`src/rtl/arbiter_rr_4x4_if.sv`:
```
// Signal bundle between the round-robin arbiter and the two FIFO banks.
// master is the arbiter side; slave is the FIFO-bank side.
interface arbiter_rr_4x4_if #(
  parameter int unsigned WORD_SIZE = 6
);
  logic [WORD_SIZE-1:0] data_in0;
  logic [WORD_SIZE-1:0] data_in1;
  logic [WORD_SIZE-1:0] data_in2;
  logic [WORD_SIZE-1:0] data_in3;
  logic                 fifo_empty0;
  logic                 fifo_empty1;
  logic                 fifo_empty2;
  logic                 fifo_empty3;
  logic                 almost_full0;
  logic                 almost_full1;
  logic                 almost_full2;
  logic                 almost_full3;
  logic                 pop0;
  logic                 pop1;
  logic                 pop2;
  logic                 pop3;
  logic                 push0;
  logic                 push1;
  logic                 push2;
  logic                 push3;
  logic [WORD_SIZE-1:0] data_out;
  logic                 idle;

  modport master (
    input  data_in0, data_in1, data_in2, data_in3,
    input  fifo_empty0, fifo_empty1, fifo_empty2, fifo_empty3,
    input  almost_full0, almost_full1, almost_full2, almost_full3,
    output pop0, pop1, pop2, pop3,
    output push0, push1, push2, push3,
    output data_out, idle
  );

  modport slave (
    output data_in0, data_in1, data_in2, data_in3,
    output fifo_empty0, fifo_empty1, fifo_empty2, fifo_empty3,
    output almost_full0, almost_full1, almost_full2, almost_full3,
    input  pop0, pop1, pop2, pop3,
    input  push0, push1, push2, push3,
    input  data_out, idle
  );
endinterface

```
`src/rtl/arbiter_rr_4x4.sv`:
```
// Round-robin pop arbiter between four input FIFOs and four output FIFOs;
// each popped word is pushed two cycles later to the FIFO named by its two MSBs.
module arbiter_rr_4x4 #(
  parameter int unsigned WORD_SIZE = 6
) (
  input logic              clk,
  input logic              reset_L,
  arbiter_rr_4x4_if.master bus
);

  logic [WORD_SIZE-1:0] din_w [4];
  logic [3:0]           empty_w;
  logic [3:0]           afull_w;
  logic                 stall_w;

  assign din_w[0] = bus.data_in0;
  assign din_w[1] = bus.data_in1;
  assign din_w[2] = bus.data_in2;
  assign din_w[3] = bus.data_in3;
  assign empty_w  = {bus.fifo_empty3, bus.fifo_empty2, bus.fifo_empty1, bus.fifo_empty0};
  assign afull_w  = {bus.almost_full3, bus.almost_full2, bus.almost_full1, bus.almost_full0};
  assign stall_w  = |afull_w;

  // S0: grant
  logic [3:0] pop_q, pop_d;
  logic [3:0] elig_w;
  logic [1:0] last_q, last_d;
  logic [1:0] cand_w;
  logic       found_w;

  // pop_q masks the input popped last cycle: its empty flag has not caught up yet
  always_comb begin
    elig_w  = stall_w ? '0 : (~empty_w & ~pop_q);
    pop_d   = '0;
    last_d  = last_q;
    found_w = 1'b0;
    cand_w  = '0;
    for (int unsigned k = 1; k <= 4; k++) begin
      cand_w = last_q + 2'(k);
      if (!found_w && elig_w[cand_w]) begin
        found_w        = 1'b1;
        pop_d[cand_w]  = 1'b1;
        last_d         = cand_w;
      end
    end
  end

  // S1: remember which input's read data arrives this cycle
  logic       s1_v_q;
  logic [1:0] s1_src_q;
  logic [1:0] pop_idx_w;

  always_comb begin
    pop_idx_w = '0;
    for (int unsigned i = 0; i < 4; i++) begin
      if (pop_q[i]) pop_idx_w = 2'(i);
    end
  end

  // S2: route the selected word
  logic [WORD_SIZE-1:0] sel_w;
  logic [1:0]           dst_w;
  logic [3:0]           push_q, push_d;
  logic [WORD_SIZE-1:0] dout_q, dout_d;
  logic                 idle_q, idle_d;

  assign sel_w = din_w[s1_src_q];
  assign dst_w = sel_w[WORD_SIZE-1 -: 2];

  always_comb begin
    push_d = '0;
    dout_d = dout_q;
    if (s1_v_q) begin
      push_d[dst_w] = 1'b1;
      dout_d        = sel_w;
    end
  end

  // idle drops with a new pop and rises the cycle after the final push
  assign idle_d = ~(|pop_d) & ~(|pop_q) & ~s1_v_q & (&empty_w);

  always_ff @(posedge clk or negedge reset_L) begin
    if (!reset_L) begin
      pop_q    <= '0;
      last_q   <= 2'd3;
      s1_v_q   <= 1'b0;
      s1_src_q <= '0;
      push_q   <= '0;
      dout_q   <= '0;
      idle_q   <= 1'b1;
    end else begin
      pop_q    <= pop_d;
      last_q   <= last_d;
      s1_v_q   <= |pop_q;
      s1_src_q <= pop_idx_w;
      push_q   <= push_d;
      dout_q   <= dout_d;
      idle_q   <= idle_d;
    end
  end

  assign bus.pop0     = pop_q[0];
  assign bus.pop1     = pop_q[1];
  assign bus.pop2     = pop_q[2];
  assign bus.pop3     = pop_q[3];
  assign bus.push0    = push_q[0];
  assign bus.push1    = push_q[1];
  assign bus.push2    = push_q[2];
  assign bus.push3    = push_q[3];
  assign bus.data_out = dout_q;
  assign bus.idle     = idle_q;

endmodule

```
`src/flat_wrapper.sv`:
```
// flat-port wrapper written by rule: the top's interface ports become plain ports
module arbiter_rr_4x4_flat 
#(
  parameter int unsigned WORD_SIZE = 6
)
  (clk, reset_L, bus_data_in0, bus_data_in1, bus_data_in2, bus_data_in3, bus_fifo_empty0, bus_fifo_empty1, bus_fifo_empty2, bus_fifo_empty3, bus_almost_full0, bus_almost_full1, bus_almost_full2, bus_almost_full3, bus_pop0, bus_pop1, bus_pop2, bus_pop3, bus_push0, bus_push1, bus_push2, bus_push3, bus_data_out, bus_idle);
  arbiter_rr_4x4_if #(.WORD_SIZE(WORD_SIZE)) bus_i ();
  input logic clk;
  input logic reset_L;
  input wire logic [$bits(bus_i.data_in0)-1:0] bus_data_in0;
  input wire logic [$bits(bus_i.data_in1)-1:0] bus_data_in1;
  input wire logic [$bits(bus_i.data_in2)-1:0] bus_data_in2;
  input wire logic [$bits(bus_i.data_in3)-1:0] bus_data_in3;
  input wire logic [$bits(bus_i.fifo_empty0)-1:0] bus_fifo_empty0;
  input wire logic [$bits(bus_i.fifo_empty1)-1:0] bus_fifo_empty1;
  input wire logic [$bits(bus_i.fifo_empty2)-1:0] bus_fifo_empty2;
  input wire logic [$bits(bus_i.fifo_empty3)-1:0] bus_fifo_empty3;
  input wire logic [$bits(bus_i.almost_full0)-1:0] bus_almost_full0;
  input wire logic [$bits(bus_i.almost_full1)-1:0] bus_almost_full1;
  input wire logic [$bits(bus_i.almost_full2)-1:0] bus_almost_full2;
  input wire logic [$bits(bus_i.almost_full3)-1:0] bus_almost_full3;
  output wire logic [$bits(bus_i.pop0)-1:0] bus_pop0;
  output wire logic [$bits(bus_i.pop1)-1:0] bus_pop1;
  output wire logic [$bits(bus_i.pop2)-1:0] bus_pop2;
  output wire logic [$bits(bus_i.pop3)-1:0] bus_pop3;
  output wire logic [$bits(bus_i.push0)-1:0] bus_push0;
  output wire logic [$bits(bus_i.push1)-1:0] bus_push1;
  output wire logic [$bits(bus_i.push2)-1:0] bus_push2;
  output wire logic [$bits(bus_i.push3)-1:0] bus_push3;
  output wire logic [$bits(bus_i.data_out)-1:0] bus_data_out;
  output wire logic [$bits(bus_i.idle)-1:0] bus_idle;
  assign bus_i.data_in0 = bus_data_in0;
  assign bus_i.data_in1 = bus_data_in1;
  assign bus_i.data_in2 = bus_data_in2;
  assign bus_i.data_in3 = bus_data_in3;
  assign bus_i.fifo_empty0 = bus_fifo_empty0;
  assign bus_i.fifo_empty1 = bus_fifo_empty1;
  assign bus_i.fifo_empty2 = bus_fifo_empty2;
  assign bus_i.fifo_empty3 = bus_fifo_empty3;
  assign bus_i.almost_full0 = bus_almost_full0;
  assign bus_i.almost_full1 = bus_almost_full1;
  assign bus_i.almost_full2 = bus_almost_full2;
  assign bus_i.almost_full3 = bus_almost_full3;
  assign bus_pop0 = bus_i.pop0;
  assign bus_pop1 = bus_i.pop1;
  assign bus_pop2 = bus_i.pop2;
  assign bus_pop3 = bus_i.pop3;
  assign bus_push0 = bus_i.push0;
  assign bus_push1 = bus_i.push1;
  assign bus_push2 = bus_i.push2;
  assign bus_push3 = bus_i.push3;
  assign bus_data_out = bus_i.data_out;
  assign bus_idle = bus_i.idle;
  arbiter_rr_4x4 #(.WORD_SIZE(WORD_SIZE)) u_core (.clk(clk), .reset_L(reset_L), .bus(bus_i));
endmodule
```
`config.mk`:
```
export PLATFORM = asap7
export DESIGN_NAME = arbiter_rr_4x4_flat
export DESIGN_NICKNAME = d
export VERILOG_FILES = /design/src/rtl/arbiter_rr_4x4_if.sv /design/src/rtl/arbiter_rr_4x4.sv /design/src/flat_wrapper.sv
export SDC_FILE = /design/constraint.sdc
export NUM_CORES = 1
export LEC_CHECK = 0
export ABC_AREA = 1
export ABC_CLOCK_PERIOD_IN_PS = 680
export BUFFER_PORTS_ARGS = -buffer_cell BUFx4_ASAP7_75t_R
export CORE_MARGIN = 1
export CORE_UTILIZATION = 57
export CORNER = BC
export DETAILED_ROUTE_END_ITERATION = 10
export GPL_TIMING_DRIVEN = 1
export PLACE_DENSITY = 0.88
export SLEW_MARGIN = 0
export SYNTH_ARGS = -nofsm -noshare
export SYNTH_HDL_FRONTEND = slang
export SYNTH_SLANG_ARGS = --single-unit
```
`constraint.sdc`:
```
# times in ps, capacitances in fF
create_clock -name clk -period 680 [get_ports clk]
set_clock_uncertainty 15 [all_clocks]
set_input_delay 34 -clock clk [delete_from_list [all_inputs] [get_ports clk]]
set_output_delay 34 -clock clk [all_outputs]
set_load 0.5 [all_outputs]
```
==> flow_summary.rst, run 1 <==
.. list-table::
   :header-rows: 1

   * - Metric
     - Value
   * - Final Critical Period
     - 280.9 ps
   * - Launch point of the critical path
     - u_core.last_q[0]
   * - Flip-flop and latch area
     - 7.582 sq um
   * - Achievable Freq
     - 3.561 GHz
   * - Total of fill cells in the finished design
     - 220
   * - First-iteration detailed-routing DRC count
     - 52
   * - Average footprint of a synthesized cell
     - 0.1272 sq um
   * - Via count of the first global-routing pass
     - between 1500 and 2000
   * - Ports
     - 49
   * - Die span in x
     - about 8.3 um
   * - H-tree depth
     - 1
   * - Count of port buffers added during placement
     - 48
   * - Clk sink count
     - 20
   * - Main combinational cell family by area after synthesis
     - compound AO/OA/AOI/OAI gates
   * - Tightest slew margin relative to the limit
     - 0.6734
   * - Number of distinct library cell variants in the gate-level netlist after synthesis
     - 25
   * - Power per cell area
     - 13330 mW/mm^2
   * - Portion of the post-synthesis area used by sequential elements
     - 0.3348
   * - Crit. End Element
     - flop
   * - Final routed DRC violation total
     - 0
   * - Run status
     - completed
   * - WL/cell
     - between 1.5 and 2 um
   * - Reported max-cap violation count
     - 0
   * - Yosys synthesis warning count
     - 1
   * - # diodes
     - 0
   * - Maximum number of pins on one net before global-route repair
     - 18
   * - Drt first pass iters
     - 3
   * - Setup Slack @ Placement
     - just over 400 ps
   * - Clock buffer count from CTS
     - 3
   * - Setup slack of the critical path after layout
     - roughly 400 ps
   * - Worst Tran Pin Value
     - 104.5 ps
   * - Via count
     - 1726
   * - First-pass GRT wire length
     - 760 um
   * - Core Rows
     - 23
   * - Count of pins over their slew limit
     - 0
   * - Detail Route Antenna Nets
     - 0
   * - Worst supply voltage drop on vdd
     - 4.740 mV
   * - Largest fanout on the critical path
     - 12
   * - Core utilization of the finished layout
     - 0.7639
   * - Worst min-delay path category
     - in -> async
   * - CTS root buf
     - BUFx2_ASAP7_75t_R
   * - Final estimated routing congestion in global placement
     - 0.4924
   * - Area of the multi-input gates
     - approximately 13 sq um
   * - Ratio of cells with drive above 1 in the final layout
     - 0.4130
   * - Basic-gate share of the synthesized area counting and, or, nand and nor cells
     - 0.2762
   * - M4 WL post-DR
     - about 56 um
   * - Total wire length after detailed routing
     - 453 um
   * - WL M2
     - 149 um
   * - Worst-case reg-to-reg path depth
     - 8
   * - Seq pwr share
     - 0.236
   * - Chip height
     - slightly above 8 um
   * - Final worst-path cycle share
     - 0.4130
   * - Portion of total power attributed to the clock network
     - 0.053
   * - Setup repair after global routing missed its margin
     - no
   * - Post-CTS repair timing setup buffer count
     - 0
   * - Fraction of synthesized cell area in xor and xnor cells
     - 0.007727
   * - Switching share of total power
     - 0.5027
   * - Routed M3 length
     - approximately 220 um
   * - Compound-cell area share of the yosys netlist
     - 0.2891
   * - Overall die area
     - 68.92 sq um
   * - Number of hold buffers added after cts
     - 3
   * - Launching element type of the critical path
     - flop
   * - Maximum count of clock buffers along a single path
     - 2
   * - Setup Total Neg Slack
     - 0 ps
   * - Required time of the critical path
     - 689 ps
   * - Post-synthesis sequential element count
     - 20
   * - Post-layout net count
     - 282
   * - TritonCTS clock tree
     - built
   * - Number of hold violations in the final report
     - 0
   * - Via count normalized by instance count
     - 5.891
   * - Adder-cell share of the synthesized area
     - 0
   * - Clock insertion delay at the later pin of the skew report
     - 34 ps
   * - Synth Cell Area
     - 22.64 sq um
   * - Internal power
     - 197.0 uW
   * - Top layer reached by signal wires
     - M5
   * - Area overhead of the layout relative to synthesis
     - 31.23%
   * - Gate Count Post-Synth
     - 178
   * - Initial core utilization
     - 0.5821
   * - Final setup fails
     - 0
   * - Number of resized instances in the post-cts repair step
     - 0
   * - Clock transition at path regs
     - 26 ps
   * - Comb pwr share
     - 0.711
   * - Leftover overflow at the end of global routing
     - 0
   * - P_sw
     - 199.2 uW
   * - Dpl hpwl
     - roughly 390 um
   * - Overall Global Routing Usage
     - 0.08698
   * - Leakage dissipation
     - 0.01519 uW
   * - Data arrival at the endpoint of the critical path
     - slightly below 300 ps
   * - Area of the core
     - slightly below 40 sq um
   * - R2R Path Start
     - u_core.last_q[0]
   * - Critical path class
     - reg -> reg
## area by class of cell
class | instances | share of cell area
Inverter | 32 | 0.05152
Tap cell | 46 | 0.04514
Timing Repair Buffer | 51 | 0.1722
Sequential cell | 20 | 0.2552
Clock buffer | 3 | 0.007360
Clock inverter | 1 | 0.002453
Tie cell | 20 | 0.02944
Multi-Input combinational cell | 120 | 0.4367
## flip-flops by register name, summed over array words and instances, names as in the netlist
register             count
u_core.pop_q             4
u_core.bus.data_out      6
u_core.s1_src_q          2
u_core.s1_v_q            1
u_core.push_q            4
u_core.bus.idle          1
u_core.last_q            2
## synth_stat cells
| cell | count | share of area |
|---|---|---|
| INVx1_ASAP7_75t_R | 25 | 0.048 |
| NOR2x2_ASAP7_75t_R | 4 | 0.026 |
| NAND2x1_ASAP7_75t_R | 10 | 0.039 |
| NAND3x1_ASAP7_75t_R | 4 | 0.028 |
| INVx2_ASAP7_75t_R | 6 | 0.015 |
| AND2x4_ASAP7_75t_R | 1 | 0.0064 |
| OAI21x1_ASAP7_75t_R | 13 | 0.067 |
| DFFASRHQNx1_ASAP7_75t_R | 20 | 0.33 |
| AND2x2_ASAP7_75t_R | 4 | 0.015 |
| NOR2x1_ASAP7_75t_R | 15 | 0.058 |
| OA21x2_ASAP7_75t_R | 23 | 0.10 |
| AND3x1_ASAP7_75t_R | 2 | 0.0077 |
| NOR3x1_ASAP7_75t_R | 5 | 0.035 |
| NAND2x2_ASAP7_75t_R | 4 | 0.026 |
| TIEHIx1_ASAP7_75t_R | 1 | 0.0019 |
| AO21x1_ASAP7_75t_R | 13 | 0.050 |
| OR4x1_ASAP7_75t_R | 2 | 0.0090 |
| AOI21x1_ASAP7_75t_R | 12 | 0.062 |
| BUFx2_ASAP7_75t_R | 3 | 0.0097 |
| AND5x1_ASAP7_75t_R | 2 | 0.010 |
| INVx4_ASAP7_75t_R | 1 | 0.0039 |
| XOR2x1_ASAP7_75t_R | 1 | 0.0077 |
| BUFx6f_ASAP7_75t_R | 2 | 0.013 |
| OR2x2_ASAP7_75t_R | 4 | 0.015 |
| OAI22x1_ASAP7_75t_R | 1 | 0.0064 |
## cell families (layout without fill, tap and decap cells)
kind of cell | after synthesis | count (layout)
xor+xnor | 1 | 1
simple gates | 57 | 57
other cells | 1 | 20
compound gates | 62 | 62
buf+inv | 37 | 87
flops | 20 | 20
## worst paths after layout
kind	endpoint	slack [ps]
worst min register to register	u_core.s1_src_q[1]	26
max in group asynchronous	u_core.push_q[2]	604
worst min-delay path	u_core.bus.idle	0.7
worst max register to register	u_core.pop_q[3]	399
worst max-delay path	u_core.pop_q[3]	399
min in group clk	u_core.bus.idle	15
## critical path, stage by stage, from the launching register on
cell and delay [ps]:
DFFASRHQNx1_ASAP7_75t_R 88, NOR2x1_ASAP7_75t_R 35, NOR2x2_ASAP7_75t_R 21, INVx4_ASAP7_75t_R 9
AOI21x1_ASAP7_75t_R 26, NOR2x2_ASAP7_75t_R 19, NOR3x1_ASAP7_75t_R 27, NAND3x1_ASAP7_75t_R 15
NAND2x2_ASAP7_75t_R 11
## per-stage QoR
stage / power (uW) / std cells / hold WS (ps) / cell area (sq um)
finish: 396.2 / 293 / 0.7428 / 29.71
global route: 411.3 / 293 / 1.285 / 29.71
CTS: 397.4 / 293 / 0.8044 / 29.71
detailed placement: 377.0 / 286 / 27.45 / 29.20
global placement: 373.7 / 286 / 27.96 / 29.20
floorplan: 333.6 / 197 / -6.792 / 23.47
## routing by layer
layer / track usage / vias up
M7: 0 / -
M6: 0 / 0
M5: 0.04548 / 0
M4: 0.02195 / 29
M3: 0.1731 / 116
M2: 0.1867 / 886
M1: - / 695
## power by group through the flow
stage               registers [uW]  logic (uW)  clock network [uW]
floorplan                     80.1         253                   0
global placement              94.5         279                   0
detailed placement            95.1         282                   0
CTS                           93.6         283                21.0
global route                  95.1         294                22.3
finish                        93.4         282                21.1
## layout by cell type, fill, tap and decap left out, types with 4 or more instances in the layout
master / count
AO21x1_ASAP7_75t_R: 13
INVx1_ASAP7_75t_R: 25
NOR2x1_ASAP7_75t_R: 15
OAI21x1_ASAP7_75t_R: 13
NAND2x1_ASAP7_75t_R: 10
NOR2x2_ASAP7_75t_R: 4
BUFx4_ASAP7_75t_R: 48
TIEHIx1_ASAP7_75t_R: 20
NOR3x1_ASAP7_75t_R: 5
OR2x2_ASAP7_75t_R: 4
NAND3x1_ASAP7_75t_R: 4
DFFASRHQNx1_ASAP7_75t_R: 20
NAND2x2_ASAP7_75t_R: 4
INVx2_ASAP7_75t_R: 6
OA21x2_ASAP7_75t_R: 23
BUFx2_ASAP7_75t_R: 6
AND2x2_ASAP7_75t_R: 4
AOI21x1_ASAP7_75t_R: 12
Power figures use the tool's default switching activity.
==> run 2: changes to the inputs <==
--- a/config.mk
+++ b/config.mk
@@ -6,14 +6,14 @@
 export NUM_CORES = 1
 export LEC_CHECK = 0
 export ABC_AREA = 1
-export ABC_CLOCK_PERIOD_IN_PS = 680
+export ABC_CLOCK_PERIOD_IN_PS = 260
 export BUFFER_PORTS_ARGS = -buffer_cell BUFx4_ASAP7_75t_R
 export CORE_MARGIN = 1
-export CORE_UTILIZATION = 57
+export CORE_UTILIZATION = 53
 export CORNER = BC
 export DETAILED_ROUTE_END_ITERATION = 10
 export GPL_TIMING_DRIVEN = 1
-export PLACE_DENSITY = 0.88
+export PLACE_DENSITY = 0.83
 export SLEW_MARGIN = 0
 export SYNTH_ARGS = -nofsm -noshare
 export SYNTH_HDL_FRONTEND = slang
==> constraint.sdc (replaced) <==
# times in ps, capacitances in fF
create_clock -name clk -period 260 [get_ports clk]
set_clock_uncertainty 15 [all_clocks]
set_input_delay 13 -clock clk [delete_from_list [all_inputs] [get_ports clk]]
set_output_delay 13 -clock clk [all_outputs]
set_load 0.5 [all_outputs]
==> flow_summary.rst, run 2 (synthesis gave the netlist of run 1 again) <==
.. list-table::
   :header-rows: 1

   * - Metric
     - Value
   * - Leading cell type in the layout, fill and taps excluded
     - BUFx4_ASAP7_75t_R
   * - Core Rows
     - 23
   * - Power per cell area
     - between 30000 and 40000 mW/mm^2
   * - Achievable Freq
     - ~4.2 GHz
   * - Area overhead of the layout relative to synthesis
     - 33.87%
   * - Largest fanout on the critical path
     - 5
   * - Total placed cells including tap cells
     - 290
   * - Reported max-cap violation count
     - 0
   * - Clock insertion delay at the later pin of the skew report
     - 34 ps
   * - Overall Global Routing Usage
     - 0.08232
   * - Most common cell type on the critical path
     - NOR2x2_ASAP7_75t_R
   * - Clock transition at path regs
     - 25 ps
   * - Clock buffer count from CTS
     - 3
   * - Cell with the biggest individual delay on the critical path
     - DFFASRHQNx1_ASAP7_75t_R
   * - Total wire length after detailed routing
     - 451 um
   * - Final routed DRC violation total
     - 0
   * - Leftover overflow at the end of global routing
     - 0
   * - Setup Total Neg Slack
     - 0 ps
   * - Final Critical Period
     - 238.4 ps
   * - Number of hold violations in the final report
     - 0
   * - Overall die area
     - 72.86 sq um
   * - Die span in x
     - 8.536 um
   * - Launching element type of the critical path
     - flop
   * - Non-filler cells, final
     - 299
   * - H-tree depth
     - 1
   * - Ports
     - 49
   * - Clk sink count
     - 20
   * - Detail Route Antenna Nets
     - 0
   * - Count of pins over their slew limit
     - 0
   * - WL M2
     - roughly 150 um
   * - First-pass GRT wire length
     - 741 um
   * - Cells along the critical path
     - NOR2x1 > NOR2x2 > INVx4 > AOI21x1 > NOR2x2 > NOR2x2 > NAND2x1 > INVx1 > AOI21x1 > NAND2x2
   * - Crit. End Element
     - flop
   * - Chip height
     - ~8.5 um
   * - First-iteration detailed-routing DRC count
     - 50
   * - Area of the core
     - 40.24 sq um
   * - Worst Tran Pin Value
     - 68.59 ps
   * - Final estimated routing congestion in global placement
     - just over 0.5
   * - Max incr delay on CP
     - ~60 ps
   * - Drt first pass iters
     - 3
   * - Max FFs per register
     - 6
   * - Commonest non-fill, non-tap cells in the layout
     - BUFx4_ASAP7_75t_R (48), INVx1_ASAP7_75t_R (25), OA21x2_ASAP7_75t_R (23)
   * - Required time of the critical path
     - approximately 270 ps
   * - TritonCTS clock tree
     - built
   * - Data arrival at the endpoint of the critical path
     - 248 ps
   * - CTS root buf
     - BUFx2_ASAP7_75t_R
   * - Via count
     - approximately 1800
   * - Dpl hpwl
     - 385.6 um
   * - Core utilization of the finished layout
     - 0.7533
   * - Worst min-delay path category
     - in -> reg
   * - Tightest slew margin relative to the limit
     - 0.7857
   * - Via count of the first global-routing pass
     - 1738
   * - Initial core utilization
     - 0.5627
   * - Maximum count of clock buffers along a single path
     - 2
   * - WL/cell
     - roughly 1.5 um
   * - Final worst-path cycle share
     - 0.9168
   * - Final setup fails
     - 0
   * - Post-layout net count
     - between 200 and 300
   * - Via count normalized by instance count
     - 5.866
   * - Setup repair after global routing missed its margin
     - no
   * - Post-CTS repair timing setup buffer count
     - 0
   * - Leakage dissipation
     - 0.01569 uW
   * - Routed M3 length
     - 214 um
   * - Run status
     - completed
   * - M4 WL post-DR
     - around 48 um
   * - Worst supply voltage drop on vdd
     - 9.005 mV
   * - Ratio of cells with drive above 1 in the final layout
     - 0.4269
   * - Count of port buffers added during placement
     - 48
   * - Maximum number of pins on one net before global-route repair
     - 21
   * - Critical path class
     - reg -> reg
   * - # diodes
     - 0
==> run 2: cell types whose count changed in the layout (fill, tap and decap cells not counted), sizes merged <==
| cell | delta |
|---|---|
| BUF | +7 |
| INV | -1 |
==> run 2: final timing paths <==
kind                                   from                     end  slack, ps  depth (start not counted)
min                         bus_data_in3[4]        u_core.push_q[0]          3                          4
min reg2reg                 u_core.pop_q[3]      u_core.s1_src_q[1]         27                          1
min in group asynchronous           reset_L  u_core.bus.data_out[5]          7                          4
max reg2reg                u_core.last_q[0]         u_core.pop_q[3]         22                         10
max                        u_core.last_q[0]         u_core.pop_q[3]         22                         10
max in group asynchronous           reset_L        u_core.last_q[1]        185                          4
==> run 2: timing repair <==
item	in CTS	in global routing
hold endpoints to repair	21	0
hold buffers	5	0
gates resized for setup	0	0
==> run 2: report_power, final <==
group | leakage, uW | switching [uW] | internal [uW]
Clock | 0.000283 | 36.3 | 33.0
Sequential | 0.00221 | 40.0 | 179
Combinational | 0.0132 | 448 | 330
Total | 0.0157 | 524 | 542
==> run 2: per-layer routing <==
metal,part of all wire,vias up,track usage
M7,0,-,0
M3,0.47,110,0.1707
M1,-,708,-
M6,0,0,0
M5,0.080,0,0.03348
M4,0.11,37,0.02719
M2,0.34,899,0.1708
==> run 2: final cells by class <==
class,instances,area (sq um)
Clock buffer,4,0.3937
Inverter,32,1.531
Tie cell,20,0.8748
Sequential cell,20,7.582
Fill cell,208,9.929
Timing Repair Buffer,57,5.613
Tap cell,46,1.341
Multi-Input combinational cell,120,12.98
==> run 2: worst max-delay path: cells and delay by family, from the launching register on <==
kind            cells  cell delay [ps]
simple gates        6               96
buf+inv             2               18
compound gates      2               36
flops               1               60
==> run 2: metrics by stage <==
stage / setup WS (ps) / cell area (sq um) / hold WS [ps] / total power (uW)
floorplan: 32.90 / 23.47 / -27.79 / 872.5
global placement: 29.50 / 29.55 / 6.909 / 994.0
detailed placement: 24.39 / 29.55 / 6.893 / 998.7
CTS: 22.21 / 30.31 / 3.348 / 1069
global route: 12.76 / 30.31 / 2.964 / 1107
finish: 21.64 / 30.31 / 3.110 / 1066
